File: config.mk
export PLATFORM = ihp-sg13g2
export DESIGN_NAME = mem_arbiter_flat
export DESIGN_NICKNAME = d
export VERILOG_FILES = /design/src/rtl/mem_arb_pkg.sv /design/src/rtl/mem_arbiter_if.sv /design/src/rtl/arb_starve_ctr.sv /design/src/rtl/mem_arbiter.sv /design/src/flat_wrapper.sv
export SDC_FILE = /design/constraint.sdc
export NUM_CORES = 1
export LEC_CHECK = 0
export BUFFER_PORTS_ARGS = -buffer_cell sg13g2_buf_4
export CAP_MARGIN = 20
export CORE_MARGIN = 22
export CORE_UTILIZATION = 44
export CTS_CLUSTER_DIAMETER = 200
export CTS_CLUSTER_SIZE = 7
export DETAILED_ROUTE_END_ITERATION = 10
export PLACE_DENSITY = 0.83
export SETUP_SLACK_MARGIN = 0.5
export SYNTH_ARGS = -nofsm -noshare
export SYNTH_HDL_FRONTEND = slang
export SYNTH_SLANG_ARGS = --single-unit
File: constraint.sdc
create_clock -name CLK -period 2.1 [get_ports CLK]
set_input_delay 0.21 -clock CLK [delete_from_list [all_inputs] [get_ports CLK]]
set_output_delay 0.21 -clock CLK [all_outputs]
set_load 0.01 [all_outputs]
File: src/rtl/mem_arb_pkg.sv
// Shared types and default widths for the single-port memory arbiter.
package mem_arb_pkg;

    localparam int ADDR_W_DEF     = 32;
    localparam int DATA_W_DEF     = 32;
    localparam int STARVE_MAX_DEF = 4;

    typedef enum logic [1:0] {
        ARB_IDLE  = 2'd0,
        ARB_ISERV = 2'd1,
        ARB_DSERV = 2'd2
    } arb_state_t;

    // A data request is pending for either a read or a write.
    function automatic logic data_pending(input logic ren, input logic wen);
        return ren | wen;
    endfunction

endpackage

File: src/rtl/mem_arbiter_if.sv
// Requester and RAM-side signals of the memory arbiter, grouped as one bundle.
interface mem_arbiter_if
    import mem_arb_pkg::*;
#(
    parameter int ADDR_W = ADDR_W_DEF,
    parameter int DATA_W = DATA_W_DEF
);
    logic              iREN;
    logic [ADDR_W-1:0] iaddr;
    logic              ihit;
    logic [DATA_W-1:0] iload;
    logic              dREN;
    logic              dWEN;
    logic [ADDR_W-1:0] daddr;
    logic [DATA_W-1:0] dstore;
    logic              dhit;
    logic [DATA_W-1:0] dload;
    logic              ramREN;
    logic              ramWEN;
    logic [ADDR_W-1:0] ramaddr;
    logic [DATA_W-1:0] ramstore;
    logic [DATA_W-1:0] ramload;
    logic              ramready;

    modport slave (
        input  iREN, iaddr, dREN, dWEN, daddr, dstore, ramload, ramready,
        output ihit, iload, dhit, dload, ramREN, ramWEN, ramaddr, ramstore
    );

    modport master (
        output iREN, iaddr, dREN, dWEN, daddr, dstore, ramload, ramready,
        input  ihit, iload, dhit, dload, ramREN, ramWEN, ramaddr, ramstore
    );
endinterface

File: src/rtl/arb_starve_ctr.sv
// Saturating count of data grants made while a fetch is waiting.
module arb_starve_ctr #(
    parameter int STARVE_MAX = 4,
    localparam int CNT_W = (STARVE_MAX < 1) ? 1 : $clog2(STARVE_MAX + 1)
) (
    input  logic CLK,
    input  logic RST,
    input  logic inc,
    input  logic clr,
    output logic at_max
);
    logic [CNT_W-1:0] cnt_q;
    logic [CNT_W-1:0] cnt_d;
    logic             at_max_s;

    assign at_max_s = (cnt_q == CNT_W'(STARVE_MAX));
    assign at_max   = at_max_s;

    // Clear wins over increment; increment stops at the ceiling.
    always_comb begin
        cnt_d = cnt_q;
        if (clr) begin
            cnt_d = {CNT_W{1'b0}};
        end else if (inc && !at_max_s) begin
            cnt_d = cnt_q + CNT_W'(1);
        end else begin
            cnt_d = cnt_q;
        end
    end

    // Counter register.
    always_ff @(posedge CLK or posedge RST) begin
        if (RST) begin
            cnt_q <= {CNT_W{1'b0}};
        end else begin
            cnt_q <= cnt_d;
        end
    end
endmodule

File: src/rtl/mem_arbiter.sv
// Arbitrates fetch and data requests onto one RAM port: data first, fetch
// forced through after STARVE_MAX data grants while it waits.
module mem_arbiter
    import mem_arb_pkg::*;
#(
    parameter int ADDR_W     = ADDR_W_DEF,
    parameter int DATA_W     = DATA_W_DEF,
    parameter int STARVE_MAX = STARVE_MAX_DEF
) (
    input  logic          CLK,
    input  logic          RST,
    mem_arbiter_if.slave  bus
);
    arb_state_t        state_q, state_d;
    logic [ADDR_W-1:0] addr_q, addr_d;
    logic [DATA_W-1:0] store_q, store_d;
    logic              wflag_q, wflag_d;
    logic              d_req_s;
    logic              ihit_s;
    logic              dhit_s;
    logic              inc_s;
    logic              clr_s;
    logic              at_max_s;

    arb_starve_ctr #(.STARVE_MAX(STARVE_MAX)) u_starve (
        .CLK    (CLK),
        .RST    (RST),
        .inc    (inc_s),
        .clr    (clr_s),
        .at_max (at_max_s)
    );

    assign d_req_s = data_pending(bus.dREN, bus.dWEN);
    // A hit needs the requester still holding its request when RAM completes.
    assign ihit_s  = (state_q == ARB_ISERV) && bus.ramready && bus.iREN;
    assign dhit_s  = (state_q == ARB_DSERV) && bus.ramready && d_req_s;

    // Next-state, grant latching and starvation bookkeeping.
    always_comb begin
        state_d = state_q;
        addr_d  = addr_q;
        store_d = store_q;
        wflag_d = wflag_q;
        inc_s   = 1'b0;
        clr_s   = 1'b0;
        case (state_q)
            ARB_IDLE: begin
                if (d_req_s && !(bus.iREN && at_max_s)) begin
                    state_d = ARB_DSERV;
                    addr_d  = bus.daddr;
                    store_d = bus.dstore;
                    wflag_d = bus.dWEN;
                    inc_s   = bus.iREN;
                    clr_s   = ~bus.iREN;
                end else if (bus.iREN) begin
                    state_d = ARB_ISERV;
                    addr_d  = bus.iaddr;
                    clr_s   = 1'b1;
                end else begin
                    clr_s   = 1'b1;
                end
            end
            ARB_ISERV: begin
                if (bus.ramready || !bus.iREN) begin
                    state_d = ARB_IDLE;
                end else begin
                    state_d = ARB_ISERV;
                end
            end
            ARB_DSERV: begin
                if (bus.ramready || !d_req_s) begin
                    state_d = ARB_IDLE;
                end else begin
                    state_d = ARB_DSERV;
                end
            end
            default: begin
                state_d = ARB_IDLE;
            end
        endcase
    end

    // State and holding registers.
    always_ff @(posedge CLK or posedge RST) begin
        if (RST) begin
            state_q <= ARB_IDLE;
            addr_q  <= {ADDR_W{1'b0}};
            store_q <= {DATA_W{1'b0}};
            wflag_q <= 1'b0;
        end else begin
            state_q <= state_d;
            addr_q  <= addr_d;
            store_q <= store_d;
            wflag_q <= wflag_d;
        end
    end

    assign bus.ihit     = ihit_s;
    assign bus.dhit     = dhit_s;
    assign bus.iload    = ihit_s ? bus.ramload : {DATA_W{1'b0}};
    assign bus.dload    = (dhit_s && !wflag_q) ? bus.ramload : {DATA_W{1'b0}};
    assign bus.ramREN   = (state_q == ARB_ISERV) || ((state_q == ARB_DSERV) && !wflag_q);
    assign bus.ramWEN   = (state_q == ARB_DSERV) && wflag_q;
    assign bus.ramaddr  = addr_q;
    assign bus.ramstore = store_q;
endmodule

File: src/flat_wrapper.sv
// flat-port wrapper written by rule: the top's interface ports become plain ports
module mem_arbiter_flat import mem_arb_pkg::*;
#(
    parameter int ADDR_W     = ADDR_W_DEF,
    parameter int DATA_W     = DATA_W_DEF,
    parameter int STARVE_MAX = STARVE_MAX_DEF
)
  (CLK, RST, bus_iREN, bus_iaddr, bus_dREN, bus_dWEN, bus_daddr, bus_dstore, bus_ramload, bus_ramready, bus_ihit, bus_iload, bus_dhit, bus_dload, bus_ramREN, bus_ramWEN, bus_ramaddr, bus_ramstore);
  mem_arbiter_if #(.ADDR_W(ADDR_W), .DATA_W(DATA_W)) bus_i ();
  input  logic CLK;
  input  logic RST;
  input wire logic [$bits(bus_i.iREN)-1:0] bus_iREN;
  input wire logic [$bits(bus_i.iaddr)-1:0] bus_iaddr;
  input wire logic [$bits(bus_i.dREN)-1:0] bus_dREN;
  input wire logic [$bits(bus_i.dWEN)-1:0] bus_dWEN;
  input wire logic [$bits(bus_i.daddr)-1:0] bus_daddr;
  input wire logic [$bits(bus_i.dstore)-1:0] bus_dstore;
  input wire logic [$bits(bus_i.ramload)-1:0] bus_ramload;
  input wire logic [$bits(bus_i.ramready)-1:0] bus_ramready;
  output wire logic [$bits(bus_i.ihit)-1:0] bus_ihit;
  output wire logic [$bits(bus_i.iload)-1:0] bus_iload;
  output wire logic [$bits(bus_i.dhit)-1:0] bus_dhit;
  output wire logic [$bits(bus_i.dload)-1:0] bus_dload;
  output wire logic [$bits(bus_i.ramREN)-1:0] bus_ramREN;
  output wire logic [$bits(bus_i.ramWEN)-1:0] bus_ramWEN;
  output wire logic [$bits(bus_i.ramaddr)-1:0] bus_ramaddr;
  output wire logic [$bits(bus_i.ramstore)-1:0] bus_ramstore;
  assign bus_i.iREN = bus_iREN;
  assign bus_i.iaddr = bus_iaddr;
  assign bus_i.dREN = bus_dREN;
  assign bus_i.dWEN = bus_dWEN;
  assign bus_i.daddr = bus_daddr;
  assign bus_i.dstore = bus_dstore;
  assign bus_i.ramload = bus_ramload;
  assign bus_i.ramready = bus_ramready;
  assign bus_ihit = bus_i.ihit;
  assign bus_iload = bus_i.iload;
  assign bus_dhit = bus_i.dhit;
  assign bus_dload = bus_i.dload;
  assign bus_ramREN = bus_i.ramREN;
  assign bus_ramWEN = bus_i.ramWEN;
  assign bus_ramaddr = bus_i.ramaddr;
  assign bus_ramstore = bus_i.ramstore;
  mem_arbiter #(.ADDR_W(ADDR_W), .DATA_W(DATA_W), .STARVE_MAX(STARVE_MAX)) u_core (.CLK(CLK), .RST(RST), .bus(bus_i));
endmodule
### Word level (Yosys, flattened, before mapping)

Cells that the tools add are included.

| storage, ports and cells | value |
|---|---|
| register bits | 70 |
| bits of input ports | 134 |
| output and inout port bits | 132 |
| word-level logic and storage cells | 50 |

| operators by class | value |
|---|---|
| add/sub/neg operators | 1 |
| equal/unequal tests | 4 |
| muxes and demuxes | 15 |
| bitwise gates (word level) | 2 |
| reductions and logical operators | 23 |

Operator list:

| operator | number |
|---|---|
| two-way mux 32 bit | 4 |
| logical AND 1 bit | 10 |
| two-way mux 2 bit | 3 |
| two-way mux 3 bit | 2 |
| one-hot mux 2 bit (3 select lines) | 1 |
| zero test 1 bit | 5 |
| two-way mux 1 bit | 5 |
| AND reduction 2 bit | 2 |
| nonzero test 2 bit | 2 |
| adder 3 x 1 -> 3 bit (second input constant) | 1 |
| equality test 3 bit (second input constant) | 1 |
| logical OR 1 bit | 3 |
| != test 3 x 2 -> 1 bit (second input constant) | 1 |
| equality test 2 x 1 -> 1 bit (second input constant) | 1 |
| equality test 2 bit (second input constant) | 1 |
| zero test 2 bit | 1 |
| NOT 1 bit | 1 |
| OR 1 bit | 1 |

### Depth between registers and ports, before layout

Gate-level depths: netlist of the first run.

| depth | value |
|---|---|
| depth after elaboration | 9 |
| depth in mapped cells | 6 |
| mapped depth without buffers | 4 |

### Modules after synthesis

A second synthesis of the first run with hierarchy kept.

| unflattened totals | value |
|---|---|
| cell total of the unflattened synthesis | 287 |
| area, all modules | 6421.2 um^2 |

Modules (own cells, without submodules):

| module | instances | cells each | area an instance (um^2) | seq. area each (um^2) |
|---|---|---|---|---|
| mem_arbiter | 1 | 272 | 6161.7 | 3282.2 |
| arb_starve_ctr | 1 | 15 | 259.5 | 147.0 |

### Worst setup path before layout of the first run

Ideal clock, no wire load.

| timing path | value |
|---|---|
| path kind | reg2out |
| from | reg u_core.state_q[1] |
| to | out bus_iload[16] |
| arrival time | 0.755 ns |
| data required time | 1.890 ns |
| setup slack | 1.135 ns |
| cell stages (with the launch flop) | 5 |
| path buffers | 1 |
| cell sequence | dfrbpq_1 > nand2b_1 > nor2_1 > buf_1 > and2_1 |

| on the way | value |
|---|---|
| word-level cells in the longest chain between the ends | 4 |

RTL lines:

| item | RTL line | source |
|---|---|---|
| from (decl) | mem_arbiter.sv:14 | `arb_state_t state_q, state_d;` |
| from (signal assigned) | mem_arbiter.sv:91 | `state_q <= state_d;` |
| equality test 2 x 1 -> 1 bit | mem_arbiter.sv:35 | `assign ihit_s = (state_q == ARB_ISERV) && bus.ramready && bus.iREN;` |
| logical AND 1 bit (2 in series) | mem_arbiter.sv:35 |  |
| net bus_ihit | flat_wrapper.sv:20 | `output wire logic [$bits(bus_i.ihit)-1:0] bus_ihit;` |
| two-way mux 32 bit | mem_arbiter.sv:100 | `assign bus.iload = ihit_s ? bus.ramload : {DATA_W{1'b0}};` |
| to (decl) | flat_wrapper.sv:21 | `output wire logic [$bits(bus_i.iload)-1:0] bus_iload;` |

The timed path passes the listed nets, and every way through them passes these cells.

### Worst setup path after layout of the first run

| timing path | value |
|---|---|
| from | reg u_core.state_q[0] |
| to | out bus_iload[19] |

| on the way | value |
|---|---|
| word-level cells in the longest chain between the ends | 4 |

RTL lines:

| item | RTL line |
|---|---|
| equality test 2 x 1 -> 1 bit | mem_arbiter.sv:35 |
| logical AND 1 bit (2 in series) | mem_arbiter.sv:35 |
| two-way mux 32 bit | mem_arbiter.sv:100 |

No other way between the ends.

==> impl_results.md, run 1 <==
* Htree depth at 4
* Die width at 163.9 µm
* Initial antenna violation count at 0
* Final setup vio count at 0
* End of the critical path: bus_iload[19]
* Most common cell after layout, fill and taps aside: buf_4
* Most frequent cells in the layout: 266 x buf_4, 68 x dfrbpq_1, 64 x and2_1, 45 x buf_1, 44 x inv_1
* Diodes inserted at 0
* R2R depth at 6
* TritonCTS clock tree: built
* Largest family of logic cells by synthesized area: simple AND/OR/NAND/NOR gates
* Peak supply drop at 0.005573 V
* DRC violations left at 0
* RSZ-0062 raised after global routing: yes
* Clock Root Buffer: buf_4
* Layout Nets at slightly above 800
* DIE AREA at between 20000 and 30000 µm²
* Clk buf depth at 2
* Fmax at 665.1 MHz
* Largest net degree at the start of global routing at 17
* Warnings from Yosys at 1
* # Taps at 0
* FF-to-FF setup slack at about 0.72 ns
* CP arrival at ~1.3 ns
* Row Count at 31
* Avg Cell Area, Syn at approximately 18 µm²
* CP startpoint: u_core.state_q[0]$_DFFE_PP0P_
* DP HPWL at roughly 18000 µm
* Multiplexer share of the synthesized area at approximately a tenth
* Worst path required time at about 1.9 ns
* GR Overflow Total at 0
* Die Height at 163.9 µm
* Fraction of layout cells with a size suffix above 1 at about 44%
* Post-synthesis xor/xnor area fraction at 0%
* Critical Path End Type: output port
* Synth Cell Area at 6330 µm²
* Slew Viols, Final at 0
* Wire per inst at between 30 and 40 µm
* Layout area overhead at 70.65%
* PD cells at 576.7 nW/µm²
* Clk sinks at 70
* Final setup TNS at 0 ns
* Max-fanout violation count at 1
* Synth cell types at 24
* FF-to-FF End: u_core.bus.ramstore[0]$_DFFE_PP0P_
* #FFs+latches synth at 70
* Status: finished with violations
* Pre-CTS setup slack at 0.6001 ns
* CP Class: flip-flop to output port
* Core area at 14010 µm²
* Post-layout minimum cycle time at 1.504 ns
* Syn_nets at 491
* Antenna Violating Nets Remaining at 0
* Leakage power at 0.3135 µW
* Clk slew on worst S/H paths at 0.03 ns
* RD Place Congestion at between 0.6 and 0.7
* Cts hold-fix bufs at 0
* HP Class: primary input to flip-flop
* Simple-Gate Fraction of Synth Area at 17.31%
* Final WL at 21000 µm
* Peak fanout along the critical path at 8
* Measured slew at the worst slew-check pin at 0.2988 ns
* Num ports at approximately 270
* CTS buffer count at 17
* Port Buffers at around 270
* Initial Util at 45.20%
* Post-DR vias/cell at 5.185
* Max-cap violations at 0
* Failing checks: fanout limit
* GRT Total Usage at between 10% and 20%
* Cells after Synth at around 360
* Post-route clock period utilization at 71.60%
* Critical R2R Launch: u_core.u_starve.cnt_q[2]$_DFFE_PP0P_
* DR pass1 iterations at 4
* Relative slew slack at between 80% and 90%
* Fin Clk Skew at slightly below 0.003 ns
* Clock latency on the worst-skew pair at 0.32 ns
* 1st-iter DRT viols at about 170
* Startpoint types: flip-flop
* Post-route setup slack at 0.5964 ns
* Post-synthesis sequential area ratio at ~54%
* Via count at approximately 3500
* Vias in the first global route at between 3000 and 4000
* Compound-Gate Fraction of Synth Area at between 10% and 20%
* Final hold viol count at 0
* First-pass GRT wire length at around 30000 µm
==> repair_timing <==
action | 4_1_cts | 5_1_grt
endpoints found under the hold margin | 0 | 0
endpoints found under the setup margin | 32 | 32
resized for setup | 3 | 6
gates cloned | 0 | 0
pin swaps | 1 | 1
setup buffers | 6 | 7
==> cell families (layout without fill, tap and decap cells) <==
logic type / Yosys count / after routing
AND/OR/NAND/NOR: 121 / 121
AO/OA/AOI/OAI: 74 / 74
flip-flops: 70 / 70
buffers and inverters: 58 / 383
multiplexers: 34 / 34
==> critical path, cell delays in order, from the launching register on <==
cell and delay [ns]:
dfrbpq_2 0.19, buf_2 0.08, nand2_1 0.07, nor2_2 0.14, buf_2 0.15, buf_2 0.13
and2_1 0.12, buf_4 0.10
==> layer usage <==
| layer | track usage, % | wire length [µm] |
|---|---|---|
| Metal2 | 25.61 | 11010 |
| Metal5 | 0 | 0 |
| Metal3 | 16.66 | 9821 |
| Metal4 | 0 | 172 |
==> state kept, by name, summed over array words and instances, names as in the netlist <==
register and flops:
u_core.state_q 2, u_core.u_starve.cnt_q 3, u_core.bus.ramaddr 32, u_core.bus.ramstore 32
u_core.wflag_q 1
==> how the worst min path moves through the flow <==
stage | from | to | slack [ns] | cells after the start
2_1_floorplan | u_core.state_q[0]$_DFFE_PP0P_ | u_core.state_q[1]$_DFFE_PP0P_ | 0.29 | 1
3_3_place_gp | u_core.bus.ramaddr[21]$_DFFE_PP0P_ | u_core.bus.ramaddr[21]$_DFFE_PP0P_ | 0.29 | 2
3_5_place_dp | u_core.bus.ramaddr[8]$_DFFE_PP0P_ | u_core.bus.ramaddr[8]$_DFFE_PP0P_ | 0.29 | 2
4_1_cts | bus_iaddr[21] | u_core.bus.ramaddr[21]$_DFFE_PP0P_ | 0.04 | 3
5_1_grt | bus_iaddr[12] | u_core.bus.ramaddr[12]$_DFFE_PP0P_ | 0.04 | 3
6_report | bus_iaddr[21] | u_core.bus.ramaddr[21]$_DFFE_PP0P_ | 0.05 | 3
==> metrics by stage <==
stage,power [µW],area (µm²),cells,util (%),hold WS [ns]
floorplan,3991,6332,357,-,0.2947
global placement,5167,10240,642,73.13,0.2866
detailed placement,5257,10240,642,73.13,0.2908
CTS,6250,10740,675,76.68,0.04379
global route,6532,10800,682,77.13,0.03537
finish,6230,10800,682,77.13,0.05489
==> power breakdown <==
part           total [µW]  switching, µW  internal (µW)
combinational        2310            989           1320
sequential           2960            255           2700
clock                 958            370            587
total                6230           1610           4620
==> final cells by class <==
type	count	area, µm²
repair buffers	321	4273
clock inverters	10	54.43
clock buffers	17	391.9
inverters	35	192.3
flip-flops and latches	70	3433
fillers	590	3202
multi-input cells	229	2459
==> synthesized netlist by cell type (all sizes together) <==
master,count,area share [%]
dfrbpq,70,54
and2,64,9.2
nand2b,36,5.2
a21oi,35,5.1
inv,35,3.0
mux2,34,9.7
a22oi,32,5.5
buf,23,4.0
nor2,7,0.86
nand2,5,0.63
o21ai,5,0.72
nor2b,4,0.57
a21o,2,0.40
nor3,2,0.40
nand3b,1,0.20
nand4,1,0.17
or2,1,0.14
Note: power is estimated with default switching activity, not from simulation.
==> run 2, diff against run 1 <==
==> constraint.sdc (replaced) <==
create_clock -name CLK -period 1.5 [get_ports CLK]
set_input_delay 0.15 -clock CLK [delete_from_list [all_inputs] [get_ports CLK]]
set_output_delay 0.15 -clock CLK [all_outputs]
set_load 0.01 [all_outputs]
==> run 2 against run 1 <==
Net effect: the run ends with fanout limit, setup timing unresolved; non-clock buffer count increased by 91; via count is 43% higher; sequential power is 44% higher; global-route usage up 1.2 points; register-to-register slack got worse by 0.78 ns; final cell count up 13%; total power grew 68%; clock power is 50% higher; utilization increased by 17 points; clock skew up 0.0052 ns; critical path type is now flip-flop to flip-flop; largest cell class unchanged.
==> impl_results.md, run 2 (same netlist as run 1, synthesis figures left out) <==
* Diodes inserted at 0 (unchanged)
* Fillers at 240 (-59%)
* GR Overflow Total at 0 (unchanged)
* Post-DR vias/cell at 6.524 (+26%)
* Fraction of layout cells with a size suffix above 1 at 48.25% (+4.1 points)
* DP HPWL at 17810 µm (-2.3%)
* Row Count at 31 (unchanged)
* Largest net degree at the start of global routing at 17 (unchanged)
* Failing checks: fanout limit, setup timing
* Final WL at 32200 µm (+53%)
* PD cells at 788.9 nW/µm² (+37%)
* Clk sinks at 70 (unchanged)
* Measured slew at the worst slew-check pin at 0.2934 ns (-0.005415 ns)
* Initial Util at 45.20% (unchanged)
* Clock power frac at 13.8% (-1.6 points)
* CP startpoint: u_core.state_q[1]$_DFFE_PP0P_
* Peak supply drop at 0.01088 V (+95%)
* Num ports at 266 (unchanged)
* Most frequent cells in the layout: 231 x buf_4, 83 x buf_8, 65 x dfrbpq_1, 57 x and2_1, 49 x buf_1
* CP Class: flip-flop to flip-flop
* Multi-input logic area at 2573 µm² (+4.6%)
* CP arrival at 1.78 ns (+0.49 ns)
* First-pass GRT wire length at 33210 µm (+11%)
* Layout area overhead at 109.3%
* Fin cells at 773 (+13%)
* Net Sw Frac at 28.98% (+3.1 points)
* Clk buf depth at 2 (unchanged)
* Clock Root Buffer: buf_4
* TritonCTS clock tree: built
* Pint at 7422 µW (+61%)
* Antenna Violating Nets Remaining at 0 (unchanged)
* FF-to-FF End: u_core.state_q[0]$_DFFE_PP0P_
* Most common cell after layout, fill and taps aside: buf_4
* Fin Clk Skew at 0.008090 ns (+0.005204 ns)
* Max-cap violations at 0 (unchanged)
* # Taps at 0 (unchanged)
* Die Height at 163.9 µm (unchanged)
* FF+latch area at 3438 µm² (+0.16%)
* Relative slew slack at 88.30% (+0.22 points)
* FF-to-FF setup slack at -0.06 ns (-0.78 ns)
* Vias in the first global route at 4097 (+7.3%)
* 1st-iter DRT viols at 612 (+250%)
* Post-route clock period utilization at 104.2%
* Peak fanout along the critical path at 4 (-4)
* DIE AREA at 26880 µm² (unchanged)
* Worst path required time at 1.72 ns (-0.17 ns)
* Initial antenna violation count at 0 (unchanged)
* Status: finished with violations
* GRT Total Usage at 11.49% (+1.2 points)
* Reg power frac at 40.7% (-6.8 points)
* Combinational power share at 45.5% (+8.4 points)
* Startpoint types: flip-flop
* Slew Viols, Final at 0 (unchanged)
* RSZ-0062 raised after global routing: yes
* Via count at 5043 (+43%)
* Port Buffers at 265 (unchanged)
* End of the critical path: u_core.state_q[0]$_DFFE_PP0P_
* Critical Path End Type: flip-flop
* DR pass1 iterations at 5 (+1)
* Wire per inst at 41.66 µm (+35%)
* Clk slew on worst S/H paths at 0.04 ns (about the same)
* Max-fanout violation count at 1 (unchanged)
* R2R depth at 16 (+10)
* Util after Layout at 94.60% (+17 points)
* HP Class: primary input to flip-flop
* Clock latency on the worst-skew pair at 0.34 ns (+0.02 ns)
* CTS buffer count at 17 (unchanged)
* Post-Place Cells at 654 (+1.9%)
* Final setup vio count at 1 (+1)
* Fmax at roughly 640 MHz
* Die width at 163.9 µm (unchanged)
* Htree depth at 4 (unchanged)
* Layout Nets at 899 (+11%)
* Core area at 14010 µm² (unchanged)
* Leakage power at 0.2661 µW (-15%)
* Post-route setup slack at -0.06230 ns (-0.6587 ns)
* RD Place Congestion at 0.6191 (-1.2%)
* DRC violations left at 0 (unchanged)
* P_sw at 3029 µW (+88%)
* Post-layout minimum cycle time at 1.562 ns
* Final hold viol count at 0 (unchanged)
* Critical R2R Launch: u_core.state_q[1]$_DFFE_PP0P_
run 2: area by class of cell:
class	instances	share of cell area, %
clock buffers	17	2.958
clock inverters	10	0.4108
inverters	35	1.452
multi-input cells	229	19.42
flip-flops and latches	70	25.95
repair buffers	412	49.81
run 2: timing repair:
item	4_1_cts	5_1_grt
resized for setup	99	91
endpoints found under the hold margin	15	30
setup endpoints to repair	133	136
pin swaps	40	29
setup buffers	34	13
hold buffers	15	30
run 2: worst min path at each step:
stage | start | to | slack, ns | cells after the start
final | bus_iaddr[1] | u_core.bus.ramaddr[1]$_DFFE_PP0P_ | 0.001 | 3
after detailed placement | u_core.bus.ramaddr[21]$_DFFE_PP0P_ | u_core.bus.ramaddr[21]$_DFFE_PP0P_ | 0.29 | 2
after global routing | bus_dstore[5] | u_core.bus.ramstore[5]$_DFFE_PP0P_ | -0.02 | 2
after CTS | bus_iaddr[26] | u_core.bus.ramaddr[26]$_DFFE_PP0P_ | 0.0001 | 3
after global placement | u_core.bus.ramaddr[0]$_DFFE_PP0P_ | u_core.bus.ramaddr[0]$_DFFE_PP0P_ | 0.29 | 2
after floorplan | bus_iREN | u_core.state_q[0]$_DFFE_PP0P_ | 0.25 | 2
run 2: critical path: stages (launching register included):
cell and delay (ns):
dfrbpq_2 0.20, nand2b_2 0.13, buf_1 0.09, buf_1 0.08
buf_1 0.08, buf_1 0.08, buf_1 0.07, buf_1 0.07
buf_1 0.07, buf_1 0.07, buf_1 0.07, buf_1 0.06
buf_1 0.07, buf_1 0.08, buf_1 0.08, buf_1 0.09
nor2_2 0.05
run 2: per-stage QoR:
step | instance area, µm² | total power (µW) | worst slack (ns) | hold slack [ns] | setup TNS (ns)
5_1_grt | 13250 | 10790 | -0.1405 | -0.02393 | -0.1405
2_1_floorplan | 6332 | 5588 | 0.5349 | 0.2520 | 0
3_3_place_gp | 10320 | 7281 | 0.2884 | 0.2861 | 0
4_1_cts | 11890 | 9151 | 0.2237 | 0.0001082 | 0
3_5_place_dp | 10320 | 7372 | 0.2445 | 0.2916 | 0
6_report | 13250 | 10450 | -0.06230 | 0.001120 | -0.06230
run 2: power groups by stage:
| stage | Sequential, µW | Clock (µW) | Combinational, µW |
|---|---|---|---|
| after detailed placement | 4160 | 0 | 3210 |
| after floorplan | 4240 | 0 | 1350 |
| after CTS | 4150 | 1360 | 3640 |
| final | 4250 | 1440 | 4760 |
| after global routing | 4300 | 1520 | 4970 |
| after global placement | 4140 | 0 | 3140 |
run 2: metal layers:
metal,GRT usage (%),vias to the layer above,wire [µm]
Metal1,-,2072,-
Metal2,30.56,2516,16420
Metal5,0,-,11
Metal4,0,4,3530
Metal3,17.04,451,12240
==> run 3, diff against run 2 <==
--- a/config.mk
+++ b/config.mk
@@ -9,11 +9,12 @@
 export CAP_MARGIN = 20
 export CORE_MARGIN = 22
 export CORE_UTILIZATION = 44
-export CTS_CLUSTER_DIAMETER = 200
+export CTS_CLUSTER_DIAMETER = 150
 export CTS_CLUSTER_SIZE = 7
 export DETAILED_ROUTE_END_ITERATION = 10
-export PLACE_DENSITY = 0.83
+export PLACE_DENSITY = 0.82
 export SETUP_SLACK_MARGIN = 0.5
 export SYNTH_ARGS = -nofsm -noshare
 export SYNTH_HDL_FRONTEND = slang
+export SYNTH_HIERARCHICAL = 1
 export SYNTH_SLANG_ARGS = --single-unit
==> run 3 against run 2 <==
Net effect: the run still ends with fanout limit, setup timing unresolved; via count is 17% lower; first-iteration DRC count is 47% lower; total power is 9.3% lower; setup slack worse by 0.0038 ns; sequential share of layout area is 0.085 points lower; non-clock buffer count is 17 lower; count of clock-buffer cells in the layout stayed put; synthesized cell count is 20% lower; flip-flop and latch count stayed put; die area is 1.1% higher; register-to-register slack hardly changed; largest power group is now sequential cells; highest routed layer unchanged.
==> impl_results.md, run 3 <==
* Final setup vio count at 10 (+9)
* Multi-input logic area at 2742 µm² (+6.6%)
* Final WL at 29870 µm (-7.2%)
* PD cells at 713.9 nW/µm² (-9.5%)
* Clk slew on worst S/H paths at 0.04 ns (about the same)
* Hold Path Depth at 2 (-1)
* Min-Delay Endpoint: u_core/bus.ramstore[9]$_DFFE_PP0P_
* Top cells by count, synth: 97 x mux2_1, 70 x dfrbpq_1, 67 x and2_1
* Slew Viols, Final at 0 (unchanged)
* Cells after Synth at 287 (-20%)
* DRC violations left at 0 (unchanged)
* Wire per inst at 43.22 µm (+3.8%)
* Wire length on Metal3 at 12240 µm (about the same)
* RD Place Congestion at 0.6235 (+0.71%)
* Startpoint types: flip-flop
* FF+latch area at 3436 µm² (about the same)
* Final Cell Area at 13290 µm² (+0.27%)
* Port Buffers at 265 (unchanged)
* Diodes inserted at 0 (unchanged)
* Synth Cell Area at 6421 µm² (+1.4%)
* CTS buffer count at 17 (unchanged)
* Combinational power share at 41.5% (-4.0 points)
* Max-fanout violation count at 1 (unchanged)
* Largest net degree at the start of global routing at 17 (unchanged)
* Fraction of layout cells with a size suffix above 1 at 56.73% (+8.5 points)
* Worst path required time at 1.69 ns (-0.03 ns)
* Critical Path End Type: flip-flop
* Peak fanout along the critical path at 2 (-2)
* Post-route setup slack at -0.06606 ns (-0.003759 ns)
* Clk buf depth at 2 (unchanged)
* Initial Util at 45.48% (+0.28 points)
* Relative slew slack at 90.04% (+1.7 points)
* FF-to-FF End: u_core/state_q[0]$_DFFE_PP0P_
* Hold path start: bus_dstore[9]
* Reg power frac at 43.9% (+3.2 points)
* GRT Total Usage at 11.88% (+0.39 points)
* Top cell type's share of synthesized area at 53.40% (-0.78 points)
* RSZ-0062 raised after global routing: yes
* Peak supply drop at 0.009031 V (-17%)
* Via count at 4174 (-17%)
* Most frequent cells in the layout: 201 x buf_4, 102 x buf_8, 97 x mux2_1, 66 x dfrbpq_1, 44 x buf_1
* GR Overflow Total at 0 (unchanged)
* Post-synthesis sequential area ratio at 53.40% (-0.78 points)
* CP Class: flip-flop to flip-flop
* DR pass1 iterations at 4 (-1)
* P_sw at 2395 µW (-21%)
* Die Height at 164.8 µm (+0.52%)
* Fin Clk Skew at 0.01029 ns (+0.002204 ns)
* Pint at 7089 µW (-4.5%)
* Core area at 14120 µm² (+0.80%)
* Final hold viol count at 0 (unchanged)
* HP Class: primary input to flip-flop
* Post-layout minimum cycle time at 1.566 ns (+0.003759 ns)
* Fmax at 638.5 MHz (-0.24%)
* R2R depth at 16 (unchanged)
* Count leader, synth: mux2_1
* Post-route clock period utilization at 104.4% (+0.25 points)
* Syn_nets at 421 (-14%)
* Warnings from Yosys at 5 (+4)
* FF-to-FF setup slack at -0.07 ns (about the same)
* Wl on Metal2 at 15340 µm (-6.6%)
* Critical R2R Launch: u_core/state_q[1]$_DFFE_PP0P_
* 1st-iter DRT viols at 323 (-47%)
* Layout area overhead at 106.9%
* Clock power frac at 14.6% (+0.8 points)
* Clk sinks at 70 (unchanged)
* Util after Layout at 94.10% (-0.50 points)
* Measured slew at the worst slew-check pin at 0.2496 ns (-0.04373 ns)
* Synth cell types at 24 (unchanged)
* Num ports at 266 (unchanged)
* Most common cell after layout, fill and taps aside: buf_4
* Max-cap violations at 0 (unchanged)
* DP HPWL at 17780 µm (-0.13%)
* # Taps at 0 (unchanged)
* Post-DR vias/cell at 6.041 (-7.4%)
* #FFs+latches synth at 70 (unchanged)
* Die width at 164.8 µm (+0.52%)
* Antenna Violating Nets Remaining at 0 (unchanged)
* Clock latency on the worst-skew pair at 0.34 ns (about the same)
* Vias in the first global route at 3880 (-5.3%)
* DIE AREA at 27160 µm² (+1.1%)
* Metal4 wire length at 2277 µm (-35%)
* Htree depth at 4 (unchanged)
* TritonCTS clock tree: built
* Placed inst area at 10410 µm² (+0.79%)
* CP arrival at 1.76 ns (-0.02 ns)
* Min Hold Slack at 0.008656 ns (+0.007536 ns)
* Status: finished with violations
* Fillers at 216 (-10%)
* First-pass GRT wire length at 33830 µm (+1.9%)
* Area leader, netlist: dfrbpq_1
* Clock Root Buffer: buf_4
* Leakage power at 0.2883 µW (+8.4%)
* Net Sw Frac at 25.25% (-3.7 points)
* Row Count at 31 (unchanged)
* Initial antenna violation count at 0 (unchanged)
* Failing checks: fanout limit, setup timing
* Layout Nets at 817 (-9.1%)
* Ys flop type: dfrbpq_1
* Largest cells by area after synthesis: dfrbpq_1 53%, mux2_1 27%, and2_1 9.5%
* Avg Cell Area, Syn at 22.37 µm² (+26%)
==> run 3: changes by cell type after synthesis, moves of 3 or more <==
cell / before / now
inv_1: 35 / 6
a22oi_1: 32 / 0
buf_2: 10 / 6
nand2b_1: 36 / 4
and2_1: 64 / 67
nand2_1: 4 / 1
buf_1: 7 / 4
buf_16: 0 / 3
a21oi_1: 34 / 1
mux2_1: 34 / 97
==> run 3: cell type report <==
type / instances / share of cell area [%]
inverter: 6 / 0.2732
clock buffer: 17 / 2.950
sequential: 70 / 25.87
clock inverter: 10 / 0.4097
multi-input combinational: 193 / 20.64
timing repair buffer: 395 / 49.86
==> run 3: stage by stage <==
step / TNS, ns / cells / total power, µW / setup WS, ns
6_report: -0.2727 / 691 / 9484 / -0.06606
5_1_grt: -1.231 / 691 / 9807 / -0.1416
4_1_cts: 0 / 662 / 8970 / 0.06365
3_5_place_dp: 0 / 580 / 7184 / 0.1244
3_3_place_gp: 0 / 580 / 7103 / 0.1855
2_1_floorplan: 0 / 287 / 5448 / 0.3808
==> run 3: metal layers <==
metal   vias up  track usage (%)  share of wire [%]
Metal1     1838                -                  -
Metal2     2105            31.32                 51
Metal3      228            17.61                 41
Metal4        3           0.2903                7.6
Metal5        -                0              0.050
==> run 3: power groups by stage <==
stage | Sequential (µW) | Clock (µW) | Combinational, µW
2_1_floorplan | 4200 | 0 | 1250
3_3_place_gp | 4110 | 0 | 2990
3_5_place_dp | 4120 | 0 | 3060
4_1_cts | 4110 | 1340 | 3510
5_1_grt | 4230 | 1460 | 4110
6_report | 4160 | 1390 | 3930
==> run 3: worst max-delay path by stage <==
stage,startpoint,endpoint,slack (ns)
floorplan,u_core/u_starve/cnt_q[1]$_DFFE_PP0P_,u_core/bus.ramstore[0]$_DFFE_PP0P_,0.38
global placement,u_core/state_q[1]$_DFFE_PP0P_,bus_dload[25],0.19
detailed placement,u_core/state_q[1]$_DFFE_PP0P_,bus_dload[25],0.12
CTS,u_core/state_q[1]$_DFFE_PP0P_,bus_dload[0],0.06
global route,u_core/state_q[1]$_DFFE_PP0P_,u_core/state_q[0]$_DFFE_PP0P_,-0.14
finish,u_core/state_q[1]$_DFFE_PP0P_,u_core/state_q[0]$_DFFE_PP0P_,-0.07
==> run 3: cells by family (layout without fill, tap and decap cells) <==
logic type             Yosys count  after routing  share of synthesized area (%)
AO/OA/AOI/OAI                    6              6                         0.9325
buffers and inverters           24            428                          5.199
AND/OR/NAND/NOR                 88             88                          12.60
multiplexers                    97             97                          27.41
XOR/XNOR                         2              2                         0.4521
flip-flops                      70             70                          53.40
==> run 3: what timing repair did <==
| item | CTS | global route |
|---|---|---|
| hold buffers | 1 | 22 |
| endpoints found under the hold margin | 1 | 22 |
| setup endpoints to repair | 136 | 138 |
| pin swaps | 68 | 10 |
| setup buffers | 54 | 7 |
| cloned | 0 | 0 |
| gates resized for setup | 135 | 73 |
==> run 3: critical path: stages (launching register included) <==
cell and delay (ns):
dfrbpq_2 0.19, buf_2 0.08, nand2b_2 0.13, buf_1 0.09, buf_1 0.08, buf_1 0.08, buf_1 0.07, buf_1 0.06
buf_2 0.08, buf_2 0.08, buf_1 0.07, buf_1 0.07, buf_1 0.07, buf_1 0.07, buf_1 0.07, buf_1 0.07
a221oi_1 0.08
